--- src/rtl/period_meter_pkg.sv ---
// Shared definitions for the period meter.
//   PM_CNT_W    : default counter/output width
//   pm_state_e  : measurement FSM states
//   div_est()   : equivalent divider setting from a period, (p >> 1) - 1 saturating at 0
package period_meter_pkg;

  localparam int unsigned PM_CNT_W = 16;

  typedef enum logic [1:0] {
    IDLE    = 2'd0,
    ARMED   = 2'd1,
    MEASURE = 2'd2
  } pm_state_e;

  // Evaluated at 32 bits so any counter width up to 32 can use it.
  function automatic logic [31:0] div_est(input logic [31:0] p);
    if (p < 32'd2) return 32'd0;
    return (p >> 1) - 32'd1;
  endfunction

endpackage

--- src/rtl/period_meter_sync_edge_detect.sv ---
// Two-flop synchronizer for an asynchronous input plus one edge-history flop.
// Ports:
//   clk    : system clock
//   rst_n  : asynchronous reset, active-low
//   sig_i  : asynchronous input
//   rise_o : one-cycle pulse after a synchronized 0->1 transition
//   fall_o : one-cycle pulse after a synchronized 1->0 transition
module period_meter_sync_edge_detect (
  input  logic clk,
  input  logic rst_n,
  input  logic sig_i,
  output logic rise_o,
  output logic fall_o
);

  logic s1_q, s2_q, s3_q;

  always_ff @(posedge clk or negedge rst_n) begin
    if (!rst_n) begin
      s1_q <= 1'b0;
      s2_q <= 1'b0;
      s3_q <= 1'b0;
    end else begin
      s1_q <= sig_i;
      s2_q <= s1_q;
      s3_q <= s2_q;
    end
  end

  assign rise_o = s2_q & ~s3_q;
  assign fall_o = ~s2_q & s3_q;

endmodule

--- src/rtl/period_meter.sv ---
// Measures a slow input in clk cycles: rise-to-rise period, rise-to-fall high
// time and the equivalent divider setting (period/2 - 1).
// Ports:
//   clk        : system clock
//   rst_n      : asynchronous reset, active-low
//   sigIn      : measured signal, asynchronous to clk
//   period     : cycles between the last two detected rising edges
//   highTime   : cycles from that rising edge to its falling edge (0 if none)
//   divisorEst : (period >> 1) - 1, saturating at 0
//   measValid  : one-cycle pulse when the three results update
//   locked     : two consecutive periods within LOCK_TOL
//   timeout    : sticky, set when no rise arrives within MAX_PERIOD cycles
module period_meter
  import period_meter_pkg::*;
#(
  parameter int unsigned CNT_W      = PM_CNT_W,
  parameter int unsigned MAX_PERIOD = 65535,
  parameter int unsigned LOCK_TOL   = 1
) (
  input  logic             clk,
  input  logic             rst_n,
  input  logic             sigIn,
  output logic [CNT_W-1:0] period,
  output logic [CNT_W-1:0] highTime,
  output logic [CNT_W-1:0] divisorEst,
  output logic             measValid,
  output logic             locked,
  output logic             timeout
);

  localparam logic [CNT_W-1:0] MAX_CNT = CNT_W'(MAX_PERIOD);
  localparam logic [CNT_W:0]   TOL     = (CNT_W+1)'(LOCK_TOL);

  logic rise, fall;

  period_meter_sync_edge_detect u_sync (
    .clk    (clk),
    .rst_n  (rst_n),
    .sig_i  (sigIn),
    .rise_o (rise),
    .fall_o (fall)
  );

  pm_state_e        state_q, state_d;
  logic [CNT_W-1:0] cnt_q, cnt_d;
  logic [CNT_W-1:0] hi_q, hi_d;
  logic [CNT_W-1:0] prev_q, prev_d;
  logic             prev_vld_q, prev_vld_d;
  logic [CNT_W-1:0] period_q, period_d;
  logic [CNT_W-1:0] high_q, high_d;
  logic [CNT_W-1:0] div_q, div_d;
  logic             meas_q, meas_d;
  logic             locked_q, locked_d;
  logic             timeout_q, timeout_d;

  // Unsigned distance between this period and the previous one, one bit wider
  // so the subtraction cannot wrap.
  logic [CNT_W:0] cnt_x, prev_x, diff;
  assign cnt_x  = {1'b0, cnt_q};
  assign prev_x = {1'b0, prev_q};
  assign diff   = (cnt_x >= prev_x) ? (cnt_x - prev_x) : (prev_x - cnt_x);

  // State register
  always_ff @(posedge clk or negedge rst_n) begin
    if (!rst_n) state_q <= IDLE;
    else        state_q <= state_d;
  end

  // Next-state logic; a rise on the MAX_PERIOD cycle still counts as a period.
  always_comb begin
    state_d = state_q;
    unique case (state_q)
      IDLE:           if (rise) state_d = ARMED;
      ARMED, MEASURE: begin
        if (rise)                  state_d = MEASURE;
        else if (cnt_q == MAX_CNT) state_d = IDLE;
      end
      default:        state_d = IDLE;
    endcase
  end

  // Counter, captures and status outputs
  always_comb begin
    cnt_d      = cnt_q;
    hi_d       = hi_q;
    prev_d     = prev_q;
    prev_vld_d = prev_vld_q;
    period_d   = period_q;
    high_d     = high_q;
    div_d      = div_q;
    meas_d     = 1'b0;
    locked_d   = locked_q;
    timeout_d  = timeout_q;
    unique case (state_q)
      IDLE: begin
        cnt_d = '0;
        if (rise) begin
          cnt_d     = CNT_W'(1);
          hi_d      = '0;
          timeout_d = 1'b0;
        end
      end
      ARMED, MEASURE: begin
        if (cnt_q != MAX_CNT) cnt_d = cnt_q + 1'b1;
        if (fall) hi_d = cnt_q;
        if (rise) begin
          period_d   = cnt_q;
          high_d     = hi_q;
          div_d      = CNT_W'(div_est(32'(cnt_q)));
          meas_d     = 1'b1;
          locked_d   = prev_vld_q && (diff <= TOL);
          prev_d     = cnt_q;
          prev_vld_d = 1'b1;
          cnt_d      = CNT_W'(1);
          // Cleared so a period with no falling edge reports highTime 0.
          hi_d       = '0;
        end else if (cnt_q == MAX_CNT) begin
          cnt_d      = '0;
          timeout_d  = 1'b1;
          locked_d   = 1'b0;
          prev_vld_d = 1'b0;
        end
      end
      default: cnt_d = '0;
    endcase
  end

  always_ff @(posedge clk or negedge rst_n) begin
    if (!rst_n) begin
      cnt_q      <= '0;
      hi_q       <= '0;
      prev_q     <= '0;
      prev_vld_q <= 1'b0;
      period_q   <= '0;
      high_q     <= '0;
      div_q      <= '0;
      meas_q     <= 1'b0;
      locked_q   <= 1'b0;
      timeout_q  <= 1'b0;
    end else begin
      cnt_q      <= cnt_d;
      hi_q       <= hi_d;
      prev_q     <= prev_d;
      prev_vld_q <= prev_vld_d;
      period_q   <= period_d;
      high_q     <= high_d;
      div_q      <= div_d;
      meas_q     <= meas_d;
      locked_q   <= locked_d;
      timeout_q  <= timeout_d;
    end
  end

  assign period     = period_q;
  assign highTime   = high_q;
  assign divisorEst = div_q;
  assign measValid  = meas_q;
  assign locked     = locked_q;
  assign timeout    = timeout_q;

endmodule
--- config.mk ---
export PLATFORM = asap7
export DESIGN_NAME = period_meter
export DESIGN_NICKNAME = d
export VERILOG_FILES = /design/src/rtl/period_meter_pkg.sv /design/src/rtl/period_meter_sync_edge_detect.sv /design/src/rtl/period_meter.sv
export SDC_FILE = /design/constraint.sdc
export NUM_CORES = 1
export LEC_CHECK = 0
export BUFFER_PORTS_ARGS = -buffer_cell BUFx3_ASAP7_75t_R
export CORE_AREA = 0.8 0.8 12 23.3
export CORNER = WC
export CTS_CLUSTER_DIAMETER = 50
export CTS_CLUSTER_SIZE = 14
export DETAILED_ROUTE_END_ITERATION = 10
export DIE_AREA = 0 0 12.8 24.1
export PLACE_DENSITY = 0.58
export SLEW_MARGIN = 20
export SYNTH_ARGS = -nofsm -noshare
export SYNTH_HDL_FRONTEND = slang
export SYNTH_SLANG_ARGS = --single-unit
--- constraint.sdc ---
# times in ps, capacitances in fF
create_clock -name clk -period 860 [get_ports clk]
set_input_delay 172 -clock clk [delete_from_list [all_inputs] [get_ports clk]]
set_output_delay 172 -clock clk [all_outputs]
set_load 0.5 [all_outputs]
==> run metrics, run 1 <==
outcome=completed; maxcap violations=0; Worst R2R End=locked$_DFFE_PN0P_; fmax=1.36 GHz; Worst setup SP type=flop; Num CTS Buffers=9; Initial Util=35.3%; HP Class=flop to flop; 1st-iter DRT viols=164; average size of a mapped cell=0.137 sq um; wire length per cell=2.08 um; adder-cell area share of the yosys netlist=1.63%; final antenna-violating net count=0; share of layout cells above drive strength 1=31.5%; Slew Viols, Final=0; fill cell count=1,312; Final Setup Violations=0; nets=778; vias per cell=6.74; CTS tree=built; Layout area overhead=16.7%; final routed DRC violation total=0; Compound-Gate Fraction of Synth Area=25.2%; Max Clock Skew=5.24 ps; Worst-Margin Slew=210 ps; xor-xnor portion of the synthesized cell area=5.44%; Crit. End Element=flop; Buffers on Ports=52; IO Count=54; minimum clock period=734 ps; Setup Crit Path Kind=flop to flop; M4 wire length=148 um; CP Launch Point=period[9]$_DFFE_PN0P_; # rows=83; fraction of registers with async set/reset=100%; ys flop type=DFFASRHQNx1; Post-Syn Area=88.4 sq um; Tot GR Track Use=7.85%; Die X-Extent=12.8 um; largest net degree at the start of global routing=62; post-synthesis sequential area ratio=37.7%; r2r setup slk=126 ps; H-tree Lvls=3; leakage=1090 nW; Syn Inst Count=647; post-synthesis cell type count=40; largest family of logic cells by synthesized area=compound AO/OA/AOI/OAI gates; total number of vias=6,372; Hold Buf Count CTS=0; Ys Warns=1; first-pass GRT wire length=3090 um; R2R cell count=10; Skew-Pair Late Insertion Delay=79 ps; simple-gate share of the synthesized area=22.6%; Post-CTS Setup Bufs=0; final WL=1970 um; Final Hold Viols=0; Critical Path AT=787 ps; FF-to-FF Start=period[9]$_DFFE_PN0P_; M2 wire length=755 um; Final Cycle Share=85.4%; Hold Slack=65.6 ps; P per Cell Area=4500 nW/um^2; Clk pin slew, worst setup/hold paths=27 ps; critical path required time=913 ps; Total Power=0.000465 W; vias in the first global route=5,793; RePlAce Congestion=0.592; relative max-transition margin=34.5%; n_diodes=0; die area=308 sq um; PostCTS Resize Cnt=0; clk buf depth=2; Critical Path End=locked$_DFFE_PN0P_; Yosys reg bits=88; drt pass-1 iters=3; Die Span Y=24.1 um; gr ovfl total=0; CTS root buf=BUFx8; TritonCTS Sinks=88; TNS Setup=0 ps; core box area=250 sq um; DR top layer=M5; CP max FO=13; RSZ-0062 raised after global routing=no; maximum VDD drop=2.25 mV; HPWL Detailed=1530 um; M3 WL=1030 um
==> critical path, cell delays in order, from the launching register on <==
cell and delay [ps]:
DFFASRHQNx1 113, XNOR2x2 68, AND4x1 99, NAND3x1 36, AOI211x1 50, OA31x2 96, OA211x2 60, OA33x2 41
AND4x1 44, AND5x1 64, AO31x2 34
==> cell usage after synthesis, drive strengths merged (2+ instances only) <==
library cell	count	area share, %
AOI21	10	1.3
AO32	8	1.1
AO221	5	0.82
AO211	4	1.1
DFFASRHQN	88	38
AOI221	2	0.46
MAJ	11	1.6
OA22	2	0.33
NAND2	76	7.5
AND3	30	3.0
XNOR2	27	4.9
OAI21	29	3.8
NAND3	6	1.1
OA21	44	5.1
NOR2	10	0.99
AND4	8	0.92
NOR3	2	0.36
AND2	41	4.1
AND5	3	0.40
OR3	33	3.3
INV	84	4.2
AOI211	6	1.2
OAI22	13	2.1
OA31	3	0.74
BUF	38	3.1
OR2	6	0.59
AO21	16	1.6
AO22	12	1.8
OA211	11	1.5
AO31	6	1.6
OR4	3	0.35
XOR2	3	0.54
==> stage by stage <==
stage	instances	setup WS, ps	cell area (sq um)	utilization (%)
4_1_cts	944	133	103	41.0
5_1_grt	946	113	103	41.2
3_5_place_dp	928	134	100	39.9
6_report	946	126	103	41.2
2_1_floorplan	734	147	92.2	-
3_3_place_gp	928	150	100	39.9
==> cell usage in the layout (no fill, tap or decap), drive strengths merged, types with 29 or more instances in the layout <==
master     netlist  layout
OAI21           29      29
OR3             33      33
OA21            44      44
TIEHI            1      88
AND2            41      41
DFFASRHQN       88      88
NAND2           76      76
BUF             38      80
AND3            30      30
INV             84      87
==> cell families (layout without fill, tap and decap cells) <==
| kind of cell | count (synthesis) | after routing |
|---|---|---|
| buf+inv | 122 | 168 |
| compound gates | 175 | 175 |
| flops | 88 | 88 |
| fa+ha+maj | 11 | 11 |
| xor+xnor | 30 | 30 |
| simple gates | 219 | 219 |
| other cells | 2 | 89 |
==> cell type report <==
cell class,count,area [sq um],share of cell area (%)
clock buffers,12,2.06,1.99
clock inverters,4,0.612,0.593
inverters,84,3.72,3.60
multi-input cells,435,48.5,47.0
flip-flops and latches,88,33.4,32.3
well taps,166,4.84,4.69
tie cells,89,3.89,3.77
repair buffers,68,6.23,6.03
==> flip-flops by register name (all words and copies together) (netlist names) <==
signal,count
u_sync.s3_q,1
cnt_q,16
hi_q,16
divisorEst,15
period,16
state_q,2
u_sync.s1_q,1
locked,1
highTime,16
measValid,1
u_sync.s2_q,1
timeout,1
prev_vld_q,1
==> power breakdown <==
group / internal [W] / switching (W)
combinational: 0.000135 / 0.000128
clock: 0.0000387 / 0.0000353
sequential: 0.000109 / 0.0000187
total: 0.000282 / 0.000182
==> layer usage <==
metal  vias to the layer above  global-route usage (%)
M1                        2374                       -
M5                           0                    1.72
M3                         328                    16.5
M2                        3640                    18.3
M7                           -                       0
M4                          30                    1.61
M6                           0                       0
==> how the worst min path moves through the flow <==
stage	from	end	slack, ps	cells past startpoint
floorplan	u_sync.s1_q$_DFF_PN0_	u_sync.s2_q$_DFF_PN0_	67	1
global placement	u_sync.s1_q$_DFF_PN0_	u_sync.s2_q$_DFF_PN0_	68	1
CTS	u_sync.s1_q$_DFF_PN0_	u_sync.s2_q$_DFF_PN0_	66	1
global route	u_sync.s1_q$_DFF_PN0_	u_sync.s2_q$_DFF_PN0_	70	1
detailed placement	u_sync.s1_q$_DFF_PN0_	u_sync.s2_q$_DFF_PN0_	68	1
finish	u_sync.s1_q$_DFF_PN0_	u_sync.s2_q$_DFF_PN0_	66	1
Power figures use the tool's default switching activity.
==> inputs of run 2 (changes only) <==
--- a/config.mk
+++ b/config.mk
@@ -5,13 +5,15 @@
 export SDC_FILE = /design/constraint.sdc
 export NUM_CORES = 1
 export LEC_CHECK = 0
+export ABC_AREA = 1
 export BUFFER_PORTS_ARGS = -buffer_cell BUFx3_ASAP7_75t_R
-export CORE_AREA = 0.8 0.8 12 23.3
+export CORE_AREA = 0.8 0.8 12.7 24.7
 export CORNER = WC
+export CTS_BUF_LIST = BUFx4_ASAP7_75t_R BUFx8_ASAP7_75t_R
 export CTS_CLUSTER_DIAMETER = 50
 export CTS_CLUSTER_SIZE = 14
 export DETAILED_ROUTE_END_ITERATION = 10
-export DIE_AREA = 0 0 12.8 24.1
+export DIE_AREA = 0 0 13.5 25.5
 export PLACE_DENSITY = 0.58
 export SLEW_MARGIN = 20
 export SYNTH_ARGS = -nofsm -noshare
==> constraint.sdc (replaced) <==
# times in ps, capacitances in fF
create_clock -name clk -period 860 [get_ports clk]
set_input_delay 129 -clock clk [delete_from_list [all_inputs] [get_ports clk]]
set_output_delay 129 -clock clk [all_outputs]
set_load 0.5 [all_outputs]
==> run metrics, run 2 <==
wire length per cell=1.91 um (was 2.08 um); commonest cells after routing, fill and taps aside=INVx1, NOR2x1, OAI21x1 (was DFFASRHQNx1, TIEHIx1, INVx1); Ys Warns=1 (unchanged); Hold Buf Count CTS=0 (unchanged); Syn Inst Count=821 (was 647); total number of vias=7,043 (was 6,372); # rows=88 (was 83); r2r setup slk=139 ps (was 126 ps); Setup Crit Path Kind=flop to flop (unchanged); RePlAce Congestion=0.582 (was 0.592); RSZ-0062 raised after global routing=no (unchanged); leakage=1390 nW (was 1090 nW); outcome=completed (unchanged); first-pass GRT wire length=3430 um (was 3090 um); core box area=282 sq um (was 250 sq um); Skew-Pair Late Insertion Delay=79 ps (about the same); 1st-iter DRT viols=122 (was 164); final routed DRC violation total=0 (unchanged); critical path required time=909 ps (was 913 ps); nets=950 (was 778); CTS root buf=BUFx8 (unchanged); CP max FO=16 (was 13); Die X-Extent=13.5 um (was 12.8 um); Num CTS Buffers=9 (unchanged); ys flop type=DFFASRHQNx1 (unchanged); maxcap violations=0 (unchanged); commonest cells in the netlist=INVx1, NOR2x1, OAI21x1 (was DFFASRHQNx1, INVx1, NAND2x1); fraction of registers with async set/reset=100% (unchanged); Die Span Y=25.5 um (was 24.1 um); PostCTS Resize Cnt=0 (unchanged); Final Cycle Share=83.8% (was 85.4%); Tot GR Track Use=7.90% (was 7.85%); Final Setup Violations=0 (unchanged); minimum clock period=721 ps (was 734 ps); drt pass-1 iters=3 (unchanged); Total Power=0.000316 W (was 0.000465 W); Clk pin slew, worst setup/hold paths=28 ps (was 27 ps); Layout area overhead=13.4% (was 16.7%); average size of a mapped cell=0.122 sq um (was 0.137 sq um); Synth top area share=33.3% (was 37.7%); final WL=2150 um (was 1970 um); Post-CTS Setup Bufs=0 (unchanged); share of layout cells above drive strength 1=17.5% (was 31.5%); vias per cell=6.25 (was 6.74); HPWL Detailed=1730 um (was 1530 um); relative max-transition margin=24.1% (was 34.5%); post-synthesis sequential area ratio=33.3% (was 37.7%); H-tree Lvls=3 (unchanged); largest net degree at the start of global routing=54 (was 62); CP Launch Point=cnt_q[14]$_DFF_PN0_ (was period[9]$_DFFE_PN0P_); fmax=1.39 GHz (was 1.36 GHz); maximum VDD drop=0.865 mV (was 2.25 mV); Max Clock Skew=5.72 ps (was 5.24 ps); n_diodes=0 (unchanged); die area=344 sq um (was 308 sq um); TritonCTS Sinks=88 (unchanged); FF-to-FF Start=cnt_q[14]$_DFF_PN0_ (was period[9]$_DFFE_PN0P_); Yosys reg bits=88 (unchanged); Synth area leader=DFFASRHQNx1 (unchanged); Worst setup SP type=flop (unchanged); gr ovfl total=0 (unchanged); Synth area leaders=DFFASRHQNx1, OAI21x1, NOR2x1 (was DFFASRHQNx1, NAND2x1, OA21x2); CTS tree=built (unchanged); Post-Syn Area=100 sq um (was 88.4 sq um); IO Count=54 (unchanged); Final Hold Viols=0 (unchanged); Worst-Margin Slew=243 ps (was 210 ps); Buffers on Ports=52 (unchanged); vias in the first global route=6,507 (was 5,793); Critical Path AT=770 ps (was 787 ps); Worst Hold Launch=sigIn (was u_sync.s1_q$_DFF_PN0_); TNS Setup=0 ps (unchanged); P per Cell Area=2780 nW/um^2 (was 4500 nW/um^2); commonest non-fill, non-tap cell in the layout=INVx1; count leader, synth=INVx1 (was DFFASRHQNx1); Slew Viols, Final=0 (unchanged); post-synthesis cell type count=34 (was 40); final antenna-violating net count=0 (unchanged); Crit. End Element=flop (unchanged); HP Class=primary input to flop (was flop to flop); Initial Util=35.5% (was 35.3%); clk buf depth=2 (unchanged); Hold Slack=48.3 ps (was 65.6 ps)
## run 2: changes by cell type after synthesis, sizes merged, moves of 11 or more
cell   previous run  this run
OR3              33        19
XNOR2            27        14
OA211            11         0
AO21             16        73
INV              84       149
OAI22            13         0
OAI21            29        91
NAND2            76        97
NOR2             10       117
OA21             44         6
AO22             12         0
AND2             41        16
AOI21            10        63
## run 2: metal layers
| layer | wire [um] | up-vias | global-route usage [%] | part of all wire (%) |
|---|---|---|---|---|
| M3 | 1150 | 279 | 17.3 | 54 |
| M4 | 133 | 27 | 1.55 | 6.2 |
| M5 | 41 | 0 | 1.45 | 1.9 |
| M2 | 823 | 4004 | 17.9 | 38 |
| M1 | - | 2733 | - | - |
| M7 | 0 | - | 0 | 0 |
| M6 | 0 | 0 | 0 | 0 |
## run 2: kinds of logic after synthesis
logic type                 count (synthesis)  share of synthesized area (%)
adders and majority gates                  1                          0.131
DFF                                       88                           33.3
AOI/OAI and AO/OA                        235                           25.2
other                                      2                         0.0873
buffers and inverters                    186                           10.4
xor gates and xnor gates                  23                           3.72
and+or+nand+nor                          286                           27.2
## run 2: power by group
group	switching, W	total [W]	internal (W)
clock	0.0000361	0.0000671	0.0000310
sequential	0.00000568	0.0000722	0.0000663
combinational	0.000110	0.000176	0.0000655
total	0.000151	0.000316	0.000163
## run 2: critical path, cell delays in order (launching register included)
cell	delay (ps)
DFFASRHQNx1	148
XNOR2x1	66
NAND2x1	38
INVx1	23
AOI21x1	32
NAND2x2	73
OAI21x1	83
BUFx6f	64
OAI21x1	21
NAND2x1	18
XNOR2x2	45
NAND2x1	16
NOR2x1	20
NAND2x1	16
OAI21x1	17
## run 2: worst paths after layout
path | end | cells after the start
setup / recovery | locked$_DFFE_PN0P_ | 14
hold / removal | u_sync.s1_q$_DFF_PN0_ | 1
setup reg to reg | locked$_DFFE_PN0P_ | 14
hold reg to reg | u_sync.s2_q$_DFF_PN0_ | 1
max in group asynchronous | hi_q[4]$_DFFE_PN0P_ | 4
min in group asynchronous | period[11]$_DFFE_PN0P_ | 1
## run 2: area by class of cell
type	instances	area [sq um]
Tap cell	176	5.13
Inverter	149	6.85
Fill cell	1454	169
Tie cell	89	3.89
Sequential cell	88	33.4
Clock buffer	9	1.57
Clock inverter	6	0.554
Multi-Input combinational cell	545	56.3
Timing Repair Buffer	65	5.98
## run 2: through the flow
step	std cells	util [%]	instance area (sq um)	setup WS (ps)
2_1_floorplan	908	-	104	266
3_3_place_gp	1108	39.3	111	150
3_5_place_dp	1108	39.3	111	142
4_1_cts	1123	40.0	113	139
5_1_grt	1127	40.3	114	111
6_report	1127	40.3	114	139
